===== config.mk =====
export PLATFORM = asap7
export DESIGN_NAME = seq_restoring_divider
export DESIGN_NICKNAME = d
export VERILOG_FILES = /design/src/rtl/div_pkg.sv /design/src/rtl/div_step.sv /design/src/rtl/seq_restoring_divider.sv
export SDC_FILE = /design/constraint.sdc
export NUM_CORES = 1
export LEC_CHECK = 0
export ABC_AREA = 1
export BUFFER_PORTS_ARGS = -buffer_cell BUFx4_ASAP7_75t_R
export CAP_MARGIN = 20
export CORE_MARGIN = 2.5
export CORE_UTILIZATION = 40
export CORNER = TC
export CTS_CLUSTER_DIAMETER = 8
export DETAILED_ROUTE_END_ITERATION = 7
export GPL_ROUTABILITY_DRIVEN = 0
export GPL_TIMING_DRIVEN = 0
export PLACE_DENSITY = 0.7
export SLEW_MARGIN = 20
export SYNTH_ARGS = -nofsm -noshare
export SYNTH_HDL_FRONTEND = slang
export SYNTH_SLANG_ARGS = --single-unit
export TNS_END_PERCENT = 1

===== constraint.sdc =====
# times in ps, capacitances in fF
create_clock -name clk -period 350 [get_ports clk]
set_input_delay 35 -clock clk [delete_from_list [all_inputs] [get_ports clk]]
set_output_delay 35 -clock clk [all_outputs]
set_load 2 [all_outputs]

===== src/rtl/div_pkg.sv =====
// div_pkg: shared state encoding and defaults for seq_restoring_divider
package div_pkg;
  typedef enum logic [1:0] {IDLE, CALC, DONE} state_t;
  localparam int DEF_DIVIDEND_W = 8;
  localparam int DEF_DIVISOR_W = 4;
  localparam logic DBZ_QBIT = 1'b1;
endpackage


===== src/rtl/div_step.sv =====
// div_step: one combinational restoring-division iteration
module div_step #(
  parameter int W = 4
) (
  input  logic [W-1:0] i_r,
  input  logic         i_bit,
  input  logic [W-1:0] i_d,
  output logic [W-1:0] o_r,
  output logic         o_q
);
  logic [W:0] w_t;
  assign w_t = {i_r, i_bit};
  assign o_q = w_t >= {1'b0, i_d};
  // r < divisor always holds, so the restored remainder fits back in W bits
  assign o_r = o_q ? W'(w_t - {1'b0, i_d}) : w_t[W-1:0];
endmodule


===== src/rtl/seq_restoring_divider.sv =====
// seq_restoring_divider: unsigned restoring divider, one quotient bit per cycle, valid/ready on both sides
// Optional: define DIV_EARLY_TERM_EN to finish in one edge when dividend < divisor.
module seq_restoring_divider
  import div_pkg::*;
#(
  parameter int DIVIDEND_W = DEF_DIVIDEND_W,
  parameter int DIVISOR_W = DEF_DIVISOR_W,
  parameter int CNT_W = 4
) (
  input  logic                  clk,
  input  logic                  rst_n,
  input  logic                  in_valid,
  output logic                  in_ready,
  input  logic [DIVIDEND_W-1:0] dividend,
  input  logic [DIVISOR_W-1:0]  divisor,
  output logic                  out_valid,
  input  logic                  out_ready,
  output logic [DIVIDEND_W-1:0] quotient,
  output logic [DIVISOR_W-1:0]  remainder,
  output logic                  div_by_zero
);
  state_t r_state, w_next;
  logic [CNT_W-1:0] r_cnt;
  logic [DIVIDEND_W-1:0] r_dsh, r_quot;
  logic [DIVISOR_W-1:0] r_dvs, r_rem, w_rem_nx;
  logic r_dbz, w_acc, w_zero, w_early, w_qbit;
  assign in_ready = r_state == IDLE;
  assign out_valid = r_state == DONE;
  assign w_acc = in_valid && in_ready;
  assign w_zero = divisor == '0;
`ifdef DIV_EARLY_TERM_EN
  assign w_early = !w_zero && (dividend < DIVIDEND_W'(divisor));
`else
  assign w_early = 1'b0;
`endif
  assign quotient = r_quot;
  assign remainder = r_rem;
  assign div_by_zero = r_dbz;
  div_step #(.W(DIVISOR_W)) u_step (
    .i_r  (r_rem),
    .i_bit(r_dsh[DIVIDEND_W-1]),
    .i_d  (r_dvs),
    .o_r  (w_rem_nx),
    .o_q  (w_qbit)
  );
  always_comb begin
    w_next = r_state;
    if (w_acc) w_next = (w_zero || w_early) ? DONE : CALC;
    if (r_state == CALC && r_cnt == '0) w_next = DONE;
    if (out_valid && out_ready) w_next = IDLE;
  end
  always_ff @(posedge clk) begin
    if (!rst_n) begin
      r_state <= IDLE;
      r_cnt <= '0;
      r_dsh <= '0;
      r_dvs <= '0;
      r_quot <= '0;
      r_rem <= '0;
      r_dbz <= 1'b0;
    end else begin
      r_state <= w_next;
      if (w_acc) begin
        r_dsh <= dividend;
        r_dvs <= divisor;
        r_cnt <= CNT_W'(DIVIDEND_W - 1);
        r_dbz <= w_zero;
        r_quot <= w_zero ? {DIVIDEND_W{DBZ_QBIT}} : '0;
        r_rem <= (w_zero || w_early) ? dividend[DIVISOR_W-1:0] : '0;
      end else if (r_state == CALC) begin
        r_dsh <= r_dsh << 1;
        r_quot <= {r_quot[DIVIDEND_W-2:0], w_qbit};
        r_rem <= w_rem_nx;
        if (r_cnt != '0) r_cnt <= r_cnt - 1'b1;
      end
    end
  end
endmodule


==> flow_summary_export.csv, run 1 <==
group,metric,value,unit
run_status,status,"finished clean",
sta,fin_hold_ws,11.2,ps
sta,report.final.setup_viol,0,
sta,finalCritPeriodShare,71.2,%
power,combPwrFrac,41.0,%
floorplan,die_h,12.9,um
floorplan,die_w,12.9,um
sta,finalWorstSetupSlack,101,ps
cells_and_area,area_growth,23.0,%
clock_network,cts_tree,"done",
critical_path,crit_path_max_fanout,10,
clock_network,clk_pin_slew,30,ps
clock_network,htreeDepth,2,
placed_design,dp_cells,289,
placed_design,detailed_place_hpwl,390,um
clock_network,cts_setup_buffers,0,
sta,max_freq,4.01,GHz
routing,drt_iter0_drc,39,
cells_and_area,instances_no_fill,297,
sta,finalSetupTns,0,ps
global_routing,track_usage,3.70,%
floorplan,initial_core_util,42.0,%
sta,slew_violations,0,
synth,ys_ff_latch,31,
critical_path,path_class,"flip-flop to flip-flop",
routing,wl_m4,47,um
synth,ys_types,27,
sta,hold_violations,0,
synth,syn_inst,203,
routing,wl_m3,215,um
synth,yosys_warnings,1,
synth,syn-cell-area,24.7,um2
cells_and_area,antenna_cells,0,
routing,routed_wl,491,um
global_routing,grt_pass1_vias,1672,
critical_path,critPathArrivalTime,287,ps
floorplan,pin_count,31,
synth,avgSynthCellArea,0.122,um2
routing,m2Wirelength,198,um
clock_network,cts_buffers,5,
routing,ant_nets,0,
global_routing,overflow,0,
floorplan,core-area,58.8,um2
cells_and_area,drive_gt1_share,35.3,%
routing,top_layer_used,"M5",
synth,yosysSeqAreaShare,36.6,%
cells_and_area,fill_cells,331,
sta,period_needed,249,ps
worst_hold_path,holdCritPathClass,"input port to flip-flop",
power,p_leak,26.2,nW
power,seq_power_share,36.6,%
power,clock_power_share,22.5,%
clock_network,clk_latency,52,ps
clock_network,cts_max_path_buffers,2,
critical_path,crit_path_end_kind,"flip-flop",
power,swShare,35.7,%
global_routing,grt_pass1_wl,788,um
routing,vias_per_cell,5.95,
placed_design,place_ws,101,ps
power,p_per_area,12900,nW/um2
placed_design,portBuffers,30,
routing,route.detailed.drc,0,
cells_and_area,fin_util,51.6,%
power,vdd_drop_max,3140,uV
floorplan,dieArea,165,um2
clock_network,ctsHoldBuffers,0,
sta,rsz0062_at_grt,"no",
clock_network,cts_sinks,31,
routing,dr.pass1.iters,2,
power,p_int,0.000252,W
routing,vias,1767,
critical_path,crit_required,388,ps
global_routing,grt_max_degree,11,
cells_and_area,fin_nets,257,
floorplan,rows,28,
clock_network,cts_resized,0,
routing,avgRoutedWirePerCell,1.65,um
clock_network,clockRootBuffer,"BUFx2",
synth,synth_nets,220,
sta,tightest_slew,64.3,ps
flow_run,max_cap_violations,0,
sta,slew_headroom,79.9,%
sta,skew,5.93,ps
critical_path,cp-start-kind,"flip-flop",
power,net-switching-power,0.000140,W
synth_stat cells:
cell | instances | area share (%)
AND2x2 | 8 | 2.8
AND3x1 | 3 | 1.1
AO21x1 | 22 | 7.8
AO221x1 | 1 | 0.59
AO22x1 | 1 | 0.53
AO32x1 | 4 | 1.9
AOI21x1 | 21 | 9.9
AOI221x1 | 2 | 1.7
BUFx2 | 3 | 0.89
BUFx3 | 2 | 0.71
BUFx6f | 2 | 1.2
DFFHQNx1 | 31 | 37
FAx1 | 1 | 0.83
INVx1 | 30 | 5.3
INVx2 | 6 | 1.4
INVx3 | 1 | 0.30
NAND2x1 | 16 | 5.7
NAND2x2 | 2 | 1.2
NOR2x1 | 15 | 5.3
NOR2x2 | 1 | 0.59
OA211x2 | 3 | 1.4
OA21x2 | 14 | 5.8
OAI21x1 | 5 | 2.4
OR2x2 | 2 | 0.71
OR3x1 | 4 | 1.4
XNOR2x2 | 1 | 0.65
XOR2x2 | 2 | 1.3
power groups by stage:
stage          clock (W)  combinational [W]  sequential, W
3_3_place_gp           0           0.000160       0.000148
5_1_grt        0.0000908           0.000170       0.000144
2_1_floorplan          0           0.000130       0.000147
4_1_cts        0.0000877           0.000162       0.000143
3_5_place_dp           0           0.000161       0.000148
6_report       0.0000879           0.000160       0.000143
state kept, by name, indices dropped and copies added (netlist names):
name,cells
r_cnt,4
r_state,2
r_dsh,8
quotient,8
remainder,4
r_dvs,4
div_by_zero,1
cell usage in the layout (no fill, tap or decap), types with 2 or more instances in the layout:
cell	instances
OR2x2	2
AO21x1	22
AOI21x1	21
DFFHQNx1	31
BUFx3	2
XOR2x2	2
BUFx6f	2
BUFx2	8
OR3x1	4
AOI221x1	2
AO32x1	4
AND3x1	3
OA211x2	3
INVx2	6
INVx1	30
OAI21x1	5
NOR2x1	15
BUFx4	30
BUFx10	3
OA21x2	14
NAND2x2	2
NAND2x1	16
AND2x2	8
through the flow:
| stage | power (W) | instance area (um2) |
|---|---|---|
| floorplan | 0.000277 | 24.7 |
| global placement | 0.000308 | 29.4 |
| detailed placement | 0.000309 | 29.4 |
| CTS | 0.000393 | 30.3 |
| global route | 0.000405 | 30.3 |
| finish | 0.000391 | 30.3 |
critical path, cell delays in order, from the launching register on:
cell      delay (ps)
DFFHQNx1          76
AND3x1            35
BUFx6f            24
NOR2x2            26
INVx3             21
NAND2x2           14
AO21x1            27
AOI21x1           13
final timing paths:
path	to	cells past startpoint	from	slack, ps
worst max-delay path	quotient[6]	7	r_state[1]	101
worst min-delay path	r_dvs[1]	2	divisor[1]	11
worst max register to register	quotient[6]	7	r_state[1]	101
worst min register to register	r_dsh[1]	1	r_dsh[1]	52
routing by layer:
metal  up-vias  track usage (%)
M1         734                -
M2         932             8.18
M3          77             6.51
M4          24             1.97
M5           0             1.52
M6           0                0
M7           -                0
final cells by class:
cell class	count	area, um2	share of cell area (%)
buffer	7	0.685	2.26
tap	56	1.63	5.38
sequential	31	9.04	29.8
timing repair buffer	30	3.06	10.1
clock buffer	8	0.977	3.22
multi-input combinational	128	13.2	43.5
inverter	37	1.74	5.72
logic make-up (layout without fill, tap and decap cells):
group / count (synthesis) / after routing / share of synthesized area [%]
flops: 31 / 31 / 36.6
simple gates: 51 / 51 / 18.8
compound gates: 73 / 73 / 32.0
fa+ha+maj: 1 / 1 / 0.827
buf+inv: 44 / 82 / 9.81
xor+xnor: 3 / 3 / 1.95
Power figures use the tool's default switching activity.
==> run 2, diff against run 1 <==
--- a/config.mk
+++ b/config.mk
@@ -5,7 +5,7 @@
 export SDC_FILE = /design/constraint.sdc
 export NUM_CORES = 1
 export LEC_CHECK = 0
-export ABC_AREA = 1
+export ABC_AREA = 0
 export BUFFER_PORTS_ARGS = -buffer_cell BUFx4_ASAP7_75t_R
 export CAP_MARGIN = 20
 export CORE_MARGIN = 2.5
@@ -15,7 +15,7 @@
 export DETAILED_ROUTE_END_ITERATION = 7
 export GPL_ROUTABILITY_DRIVEN = 0
 export GPL_TIMING_DRIVEN = 0
-export PLACE_DENSITY = 0.7
+export PLACE_DENSITY = 0.71
 export SLEW_MARGIN = 20
 export SYNTH_ARGS = -nofsm -noshare
 export SYNTH_HDL_FRONTEND = slang
==> constraint.sdc (replaced) <==
# times in ps, capacitances in fF
create_clock -name clk -period 260 [get_ports clk]
set_input_delay 26 -clock clk [delete_from_list [all_inputs] [get_ports clk]]
set_output_delay 26 -clock clk [all_outputs]
set_load 2 [all_outputs]
==> flow_summary_export.csv, run 2 <==
group,metric,value,unit
floorplan,initial_core_util,42.7,%
synth,synth_top_area_share,37.9,%
floorplan,dieArea,162,um2
sta,rsz0062_at_grt,"no",
power,clock_power_share,15.1,%
floorplan,die_h,12.7,um
sta,finalSetupTns,0,ps
critical_path,crit_family,"compound AO/OA/AOI/OAI gates",
critical_path,critPathBufInv,1,
worst_hold_path,hold_start,"out_ready",
power,combPwrFrac,43.6,%
sta,fin_hold_ws,11.9,ps
synth,ys_ff_latch,31,
cells_and_area,layout_commonest_cell,"DFFHQNx1",
critical_path,slowest_delay,66,ps
floorplan,pin_count,31,
critical_path,path_cells,"INVx2, AO22x1, AO221x1, AO21x1, XOR2x2, AO32x1",
routing,wl_m3,237,um
clock_network,cts_buffers,5,
placed_design,portBuffers,30,
power,p_leak,26.4,nW
critical_path,r2r_end,"remainder[0]",
clock_network,htreeDepth,2,
clock_network,clockRootBuffer,"BUFx2",
synth,yosysMostFrequentCell,"DFFHQNx1",
floorplan,rows,27,
global_routing,grt_pass1_vias,1599,
routing,ant_nets,0,
sta,hold_violations,0,
sta,skew,4.42,ps
critical_path,crit_required,301,ps
worst_hold_path,holdCritPathClass,"input port to flip-flop",
synth,ys_top_cells_by_count,"DFFHQNx1, INVx1, AND2x2",
power,vdd_drop_max,2770,uV
power,p_per_area,15300,nW/um2
flow_run,max_cap_violations,0,
critical_path,critPathArrivalTime,291,ps
synth,ys_types,33,
critical_path,path_class,"flip-flop to flip-flop",
routing,m2Wirelength,214,um
run_status,status,"finished clean",
floorplan,core-area,55.9,um2
routing,avgRoutedWirePerCell,1.83,um
cells_and_area,fill_cells,310,
routing,vias_per_cell,6.46,
synth,yosys_most_used_dff,"DFFHQNx1",
synth,yosys_warnings,1,
power,p_int,0.000302,W
sta,period_needed,250,ps
global_routing,grt_max_degree,11,
placed_design,detailed_place_hpwl,396,um
routing,wl_m4,42,um
critical_path,reg2reg_depth,6,
clock_network,clk_pin_slew,29,ps
routing,drt_iter0_drc,48,
critical_path,rrSetupSlack,10,ps
critical_path,r2r_start,"r_dvs[1]",
cells_and_area,area_growth,22.7,%
synth,synth_nets,205,
sta,slew_headroom,79.0,%
power,seq_power_share,41.3,%
worst_hold_path,worstHoldEndpoint,"r_state[1]",
global_routing,grt_pass1_wl,805,um
cells_and_area,antenna_cells,0,
routing,route.detailed.drc,0,
clock_network,cts_resized,0,
critical_path,crit_path_end_kind,"flip-flop",
synth,ys_top_cells_by_area,"DFFHQNx1, OA21x2, AND2x2, INVx1, OA211x2",
cells_and_area,drive_gt1_share,47.8,%
critical_path,crit_path_top_delay_cell,"DFFHQNx1",
synth,syn-cell-area,23.9,um2
synth,yosysSeqAreaShare,37.9,%
routing,dr.pass1.iters,4,
sta,report.final.setup_viol,0,
sta,max_freq,4.00,GHz
synth,avgSynthCellArea,0.127,um2
clock_network,cts_max_path_buffers,2,
floorplan,die_w,12.7,um
global_routing,track_usage,3.85,%
power,swShare,32.7,%
synth,async_reset_ff_share,0,%
routing,vias,1822,
sta,finalCritPeriodShare,96.1,%
routing,routed_wl,517,um
global_routing,overflow,0,
cells_and_area,most-common-layout-cells,"DFFHQNx1, BUFx4, INVx1, AND2x2, OA21x2",
worst_hold_path,holdPathStages,3,
cells_and_area,fin_nets,246,
synth,synth_top_cell_by_area,"DFFHQNx1",
sta,tightest_slew,67.3,ps
critical_path,crit_path_max_fanout,4,
clock_network,clk_latency,50,ps
routing,top_layer_used,"M5",
synth,syn_inst,188,
power,net-switching-power,0.000147,W
clock_network,cts_sinks,31,
critical_path,cp-start-kind,"flip-flop",
sta,slew_violations,0,
clock_network,cts_tree,"done",
run 2: cell count changes after synthesis, sizes merged, moves of 4 or more:
cell,before,now
AND2,8,17
AND3,3,7
AND4,0,4
AO21,22,12
AO221,1,7
AOI21,21,3
INV,37,31
NAND2,18,3
NOR2,16,7
OA211,3,10
OAI21,5,1
OR2,2,6
run 2: area by class of cell:
class	instances	area [um2]	area share [%]
plain buffers	10	0.904	3.09
clock buffers	6	0.437	1.49
inverters	31	1.43	4.88
multi-input cells	116	12.5	42.7
flip-flops and latches	31	9.04	30.9
well taps	54	1.57	5.38
repair buffers	34	3.40	11.6
run 2: how the worst max path moves through the flow:
stage                     from            to  depth (start not counted)  slack, ps
finish                r_dvs[1]  remainder[0]                          6         10
global route          r_dvs[1]  remainder[0]                          6          4
CTS                 r_state[1]  remainder[1]                          6          9
detailed placement  r_state[1]  remainder[1]                          6          7
global placement      r_dvs[1]  remainder[0]                          6          9
floorplan             r_dvs[1]  remainder[0]                          6         20
run 2: logic make-up (layout without fill, tap and decap cells):
| group | count (synthesis) | count (layout) | share of synthesized area [%] |
|---|---|---|---|
| compound gates | 58 | 58 | 27.4 |
| simple gates | 52 | 52 | 20.7 |
| buf+inv | 41 | 81 | 9.78 |
| flops | 31 | 31 | 37.9 |
| xor+xnor | 5 | 5 | 3.42 |
| fa+ha+maj | 1 | 1 | 0.856 |
run 2: worst min-delay path: stages:
cell      delay [ps]
BUFx2             13
BUFx4             22
AOI221x1          15
run 2: metrics by stage:
| stage | setup slack, ps | instance area (um2) | util (%) | instances | power (W) |
|---|---|---|---|---|---|
| after floorplan | 19.9 | 23.9 | - | 188 | 0.000344 |
| after global placement | 9.24 | 28.5 | 51.0 | 272 | 0.000384 |
| after detailed placement | 7.38 | 28.5 | 51.0 | 272 | 0.000384 |
| after CTS | 8.65 | 29.0 | 51.9 | 279 | 0.000448 |
| after global routing | 4.35 | 29.3 | 52.3 | 282 | 0.000466 |
| final | 10.1 | 29.3 | 52.3 | 282 | 0.000448 |
run 2: routing by layer:
metal	track usage, %	up-vias
M3	6.94	102
M6	0	0
M7	0	-
M5	1.49	0
M2	8.62	972
M1	-	723
M4	1.75	25
run 2: power by group through the flow:
stage               clock network [W]  logic (W)  registers (W)
floorplan                           0   0.000153       0.000190
global route                0.0000738   0.000205       0.000186
CTS                         0.0000688   0.000194       0.000185
detailed placement                  0   0.000193       0.000192
global placement                    0   0.000192       0.000191
finish                      0.0000675   0.000196       0.000185
run 2: what timing repair did:
action / in CTS / in global routing
setup buffers: 0 / 3
setup endpoints to repair: 0 / 6
endpoints found under the hold margin: 1 / 0
hold buffers: 1 / 0
==> run 3, diff against run 2 <==
--- a/config.mk
+++ b/config.mk
@@ -8,7 +8,7 @@
 export ABC_AREA = 0
 export BUFFER_PORTS_ARGS = -buffer_cell BUFx4_ASAP7_75t_R
 export CAP_MARGIN = 20
-export CORE_MARGIN = 2.5
+export CORE_MARGIN = 1
 export CORE_UTILIZATION = 40
 export CORNER = TC
 export CTS_CLUSTER_DIAMETER = 8
==> constraint.sdc (replaced) <==
# times in ps, capacitances in fF
create_clock -name clk -period 320 [get_ports clk]
set_input_delay 32 -clock clk [delete_from_list [all_inputs] [get_ports clk]]
set_output_delay 32 -clock clk [all_outputs]
set_load 2 [all_outputs]
==> flow_summary_export.csv, run 3 (synthesis results as in run 2) <==
group,metric,value,unit
global_routing,grt_pass1_wl,758,um
sta,max_freq,4.00,GHz
clock_network,clockRootBuffer,"BUFx2",
clock_network,cts_resized,0,
global_routing,grt_use_m2,14.6,%
global_routing,track_usage,6.18,%
routing,vias_per_cell,6.22,
critical_path,crit_required,368,ps
sta,fin_hold_ws,16.7,ps
worst_hold_path,holdPathStages,3,
placed_design,detailed_place_hpwl,346,um
flow_run,max_cap_violations,0,
clock_network,htreeDepth,2,
sta,tightest_slew,67.8,ps
global_routing,gr-usage-m4,2.24,%
sta,slew_headroom,78.8,%
floorplan,die_w,9.72,um
placed_design,place_ws,68.5,ps
power,swShare,32.8,%
critical_path,cp-start-kind,"flip-flop",
routing,routed_wl,458,um
floorplan,initial_core_util,41.1,%
cells_and_area,fin_util,50.1,%
sta,finalWorstSetupSlack,69.8,ps
critical_path,crit_top_cell,"BUFx3",
sta,period_needed,250,ps
routing,ant_nets,0,
critical_path,crit_path_max_fanout,10,
critical_path,path_cells,"BUFx3, AND2x4, NAND2x2, NOR2x2, BUFx3, AO221x1, AND2x2",
floorplan,rows,28,
critical_path,crit_path_end_kind,"flip-flop",
worst_hold_path,holdCritPathClass,"input port to flip-flop",
routing,dr.pass1.iters,4,
floorplan,dieArea,94.5,um2
clock_network,cts_tree,"done",
routing,avgRoutedWirePerCell,1.63,um
cells_and_area,most-common-layout-cells,"DFFHQNx1, BUFx4, INVx1, AND2x2, OA21x2",
critical_path,critPathArrivalTime,298,ps
power,combPwrFrac,43.1,%
critical_path,r2r_start,"r_state[1]",
clock_network,clk_pin_slew,28,ps
critical_path,critPathBufInv,2,
critical_path,crit_path_top_delay_cell,"DFFHQNx1",
placed_design,portBuffers,30,
global_routing,overflow,0,
floorplan,die_h,9.72,um
power,p_per_area,12400,nW/um2
cells_and_area,fin_nets,243,
global_routing,busiest_layer,"M2",
power,net-switching-power,0.000119,W
clock_network,cts_sinks,31,
clock_network,cts_setup_buffers,0,
sta,hold_violations,0,
sta,skew,3.83,ps
critical_path,startpoint,"r_state[1]",
clock_network,clk_latency,50,ps
power,seq_power_share,41.6,%
global_routing,m3_usage,10.8,%
routing,vias,1749,
clock_network,cts_max_path_buffers,2,
routing,drt_iter0_drc,50,
floorplan,pin_count,31,
sta,finalSetupTns,0,ps
cells_and_area,drive_gt1_share,47.1,%
worst_hold_path,hold_start,"out_ready",
routing,route.detailed.drc,0,
global_routing,grt_pass1_vias,1725,
global_routing,grt_max_degree,11,
critical_path,path_class,"flip-flop to flip-flop",
critical_path,crit_family,"simple AND/OR/NAND/NOR gates",
critical_path,reg2reg_depth,7,
power,p_leak,26.0,nW
power,vdd_drop_max,2310,uV
power,clock_power_share,15.3,%
sta,report.final.setup_viol,0,
cells_and_area,antenna_cells,0,
clock_network,cts_buffers,5,
critical_path,slowest_delay,59,ps
run_status,status,"finished clean",
floorplan,core-area,58.0,um2
cells_and_area,layout_commonest_cell,"DFFHQNx1",
sta,slew_violations,0,
sta,finalCritPeriodShare,78.2,%
critical_path,path_depth,7,
cells_and_area,area_growth,21.8,%
power,p_int,0.000243,W
sta,rsz0062_at_grt,"no",
==> run 3: area by class of cell <==
class,instances,area [um2]
fill,313,28.9
inverter,31,1.43
buffer,10,0.904
timing repair buffer,31,3.13
sequential,31,9.04
tap,56,1.63
clock buffer,6,0.437
multi-input combinational,116,12.5
==> run 3: metal layers <==
| layer | wire [um] | vias up |
|---|---|---|
| M5 | 23 | 0 |
| M1 | - | 717 |
| M3 | 203 | 94 |
| M6 | 0 | 0 |
| M7 | 0 | - |
| M2 | 195 | 910 |
| M4 | 36 | 28 |
==> run 3: worst paths after layout <==
check / to / slack, ps
setup / recovery: quotient[3] / 70
hold / removal: r_state[1] / 17
setup reg to reg: quotient[3] / 70
hold reg to reg: r_dsh[1] / 55
==> run 3: what timing repair did <==
| item | 4_1_cts | 5_1_grt |
|---|---|---|
| hold buffers | 0 | 1 |
| setup endpoints to repair | 0 | 0 |
| endpoints found under the hold margin | 0 | 1 |
==> run 3: through the flow <==
stage / cells / power (W) / cell area (um2)
final: 281 / 0.000362 / 29.1
after global routing: 281 / 0.000374 / 29.1
after CTS: 280 / 0.000363 / 29.0
after detailed placement: 274 / 0.000311 / 28.5
after global placement: 274 / 0.000310 / 28.5
after floorplan: 188 / 0.000279 / 23.9
==> run 3: power groups by stage <==
stage / Clock [W] / Combinational (W) / Sequential (W)
global placement: 0 / 0.000155 / 0.000156
detailed placement: 0 / 0.000155 / 0.000156
floorplan: 0 / 0.000125 / 0.000155
CTS: 0.0000560 / 0.000156 / 0.000151
global route: 0.0000590 / 0.000163 / 0.000152
finish: 0.0000554 / 0.000156 / 0.000150
==> run 3: worst min-delay path: stages <==
cell	delay [ps]
BUFx2	13
BUFx4	22
AOI221x1	15
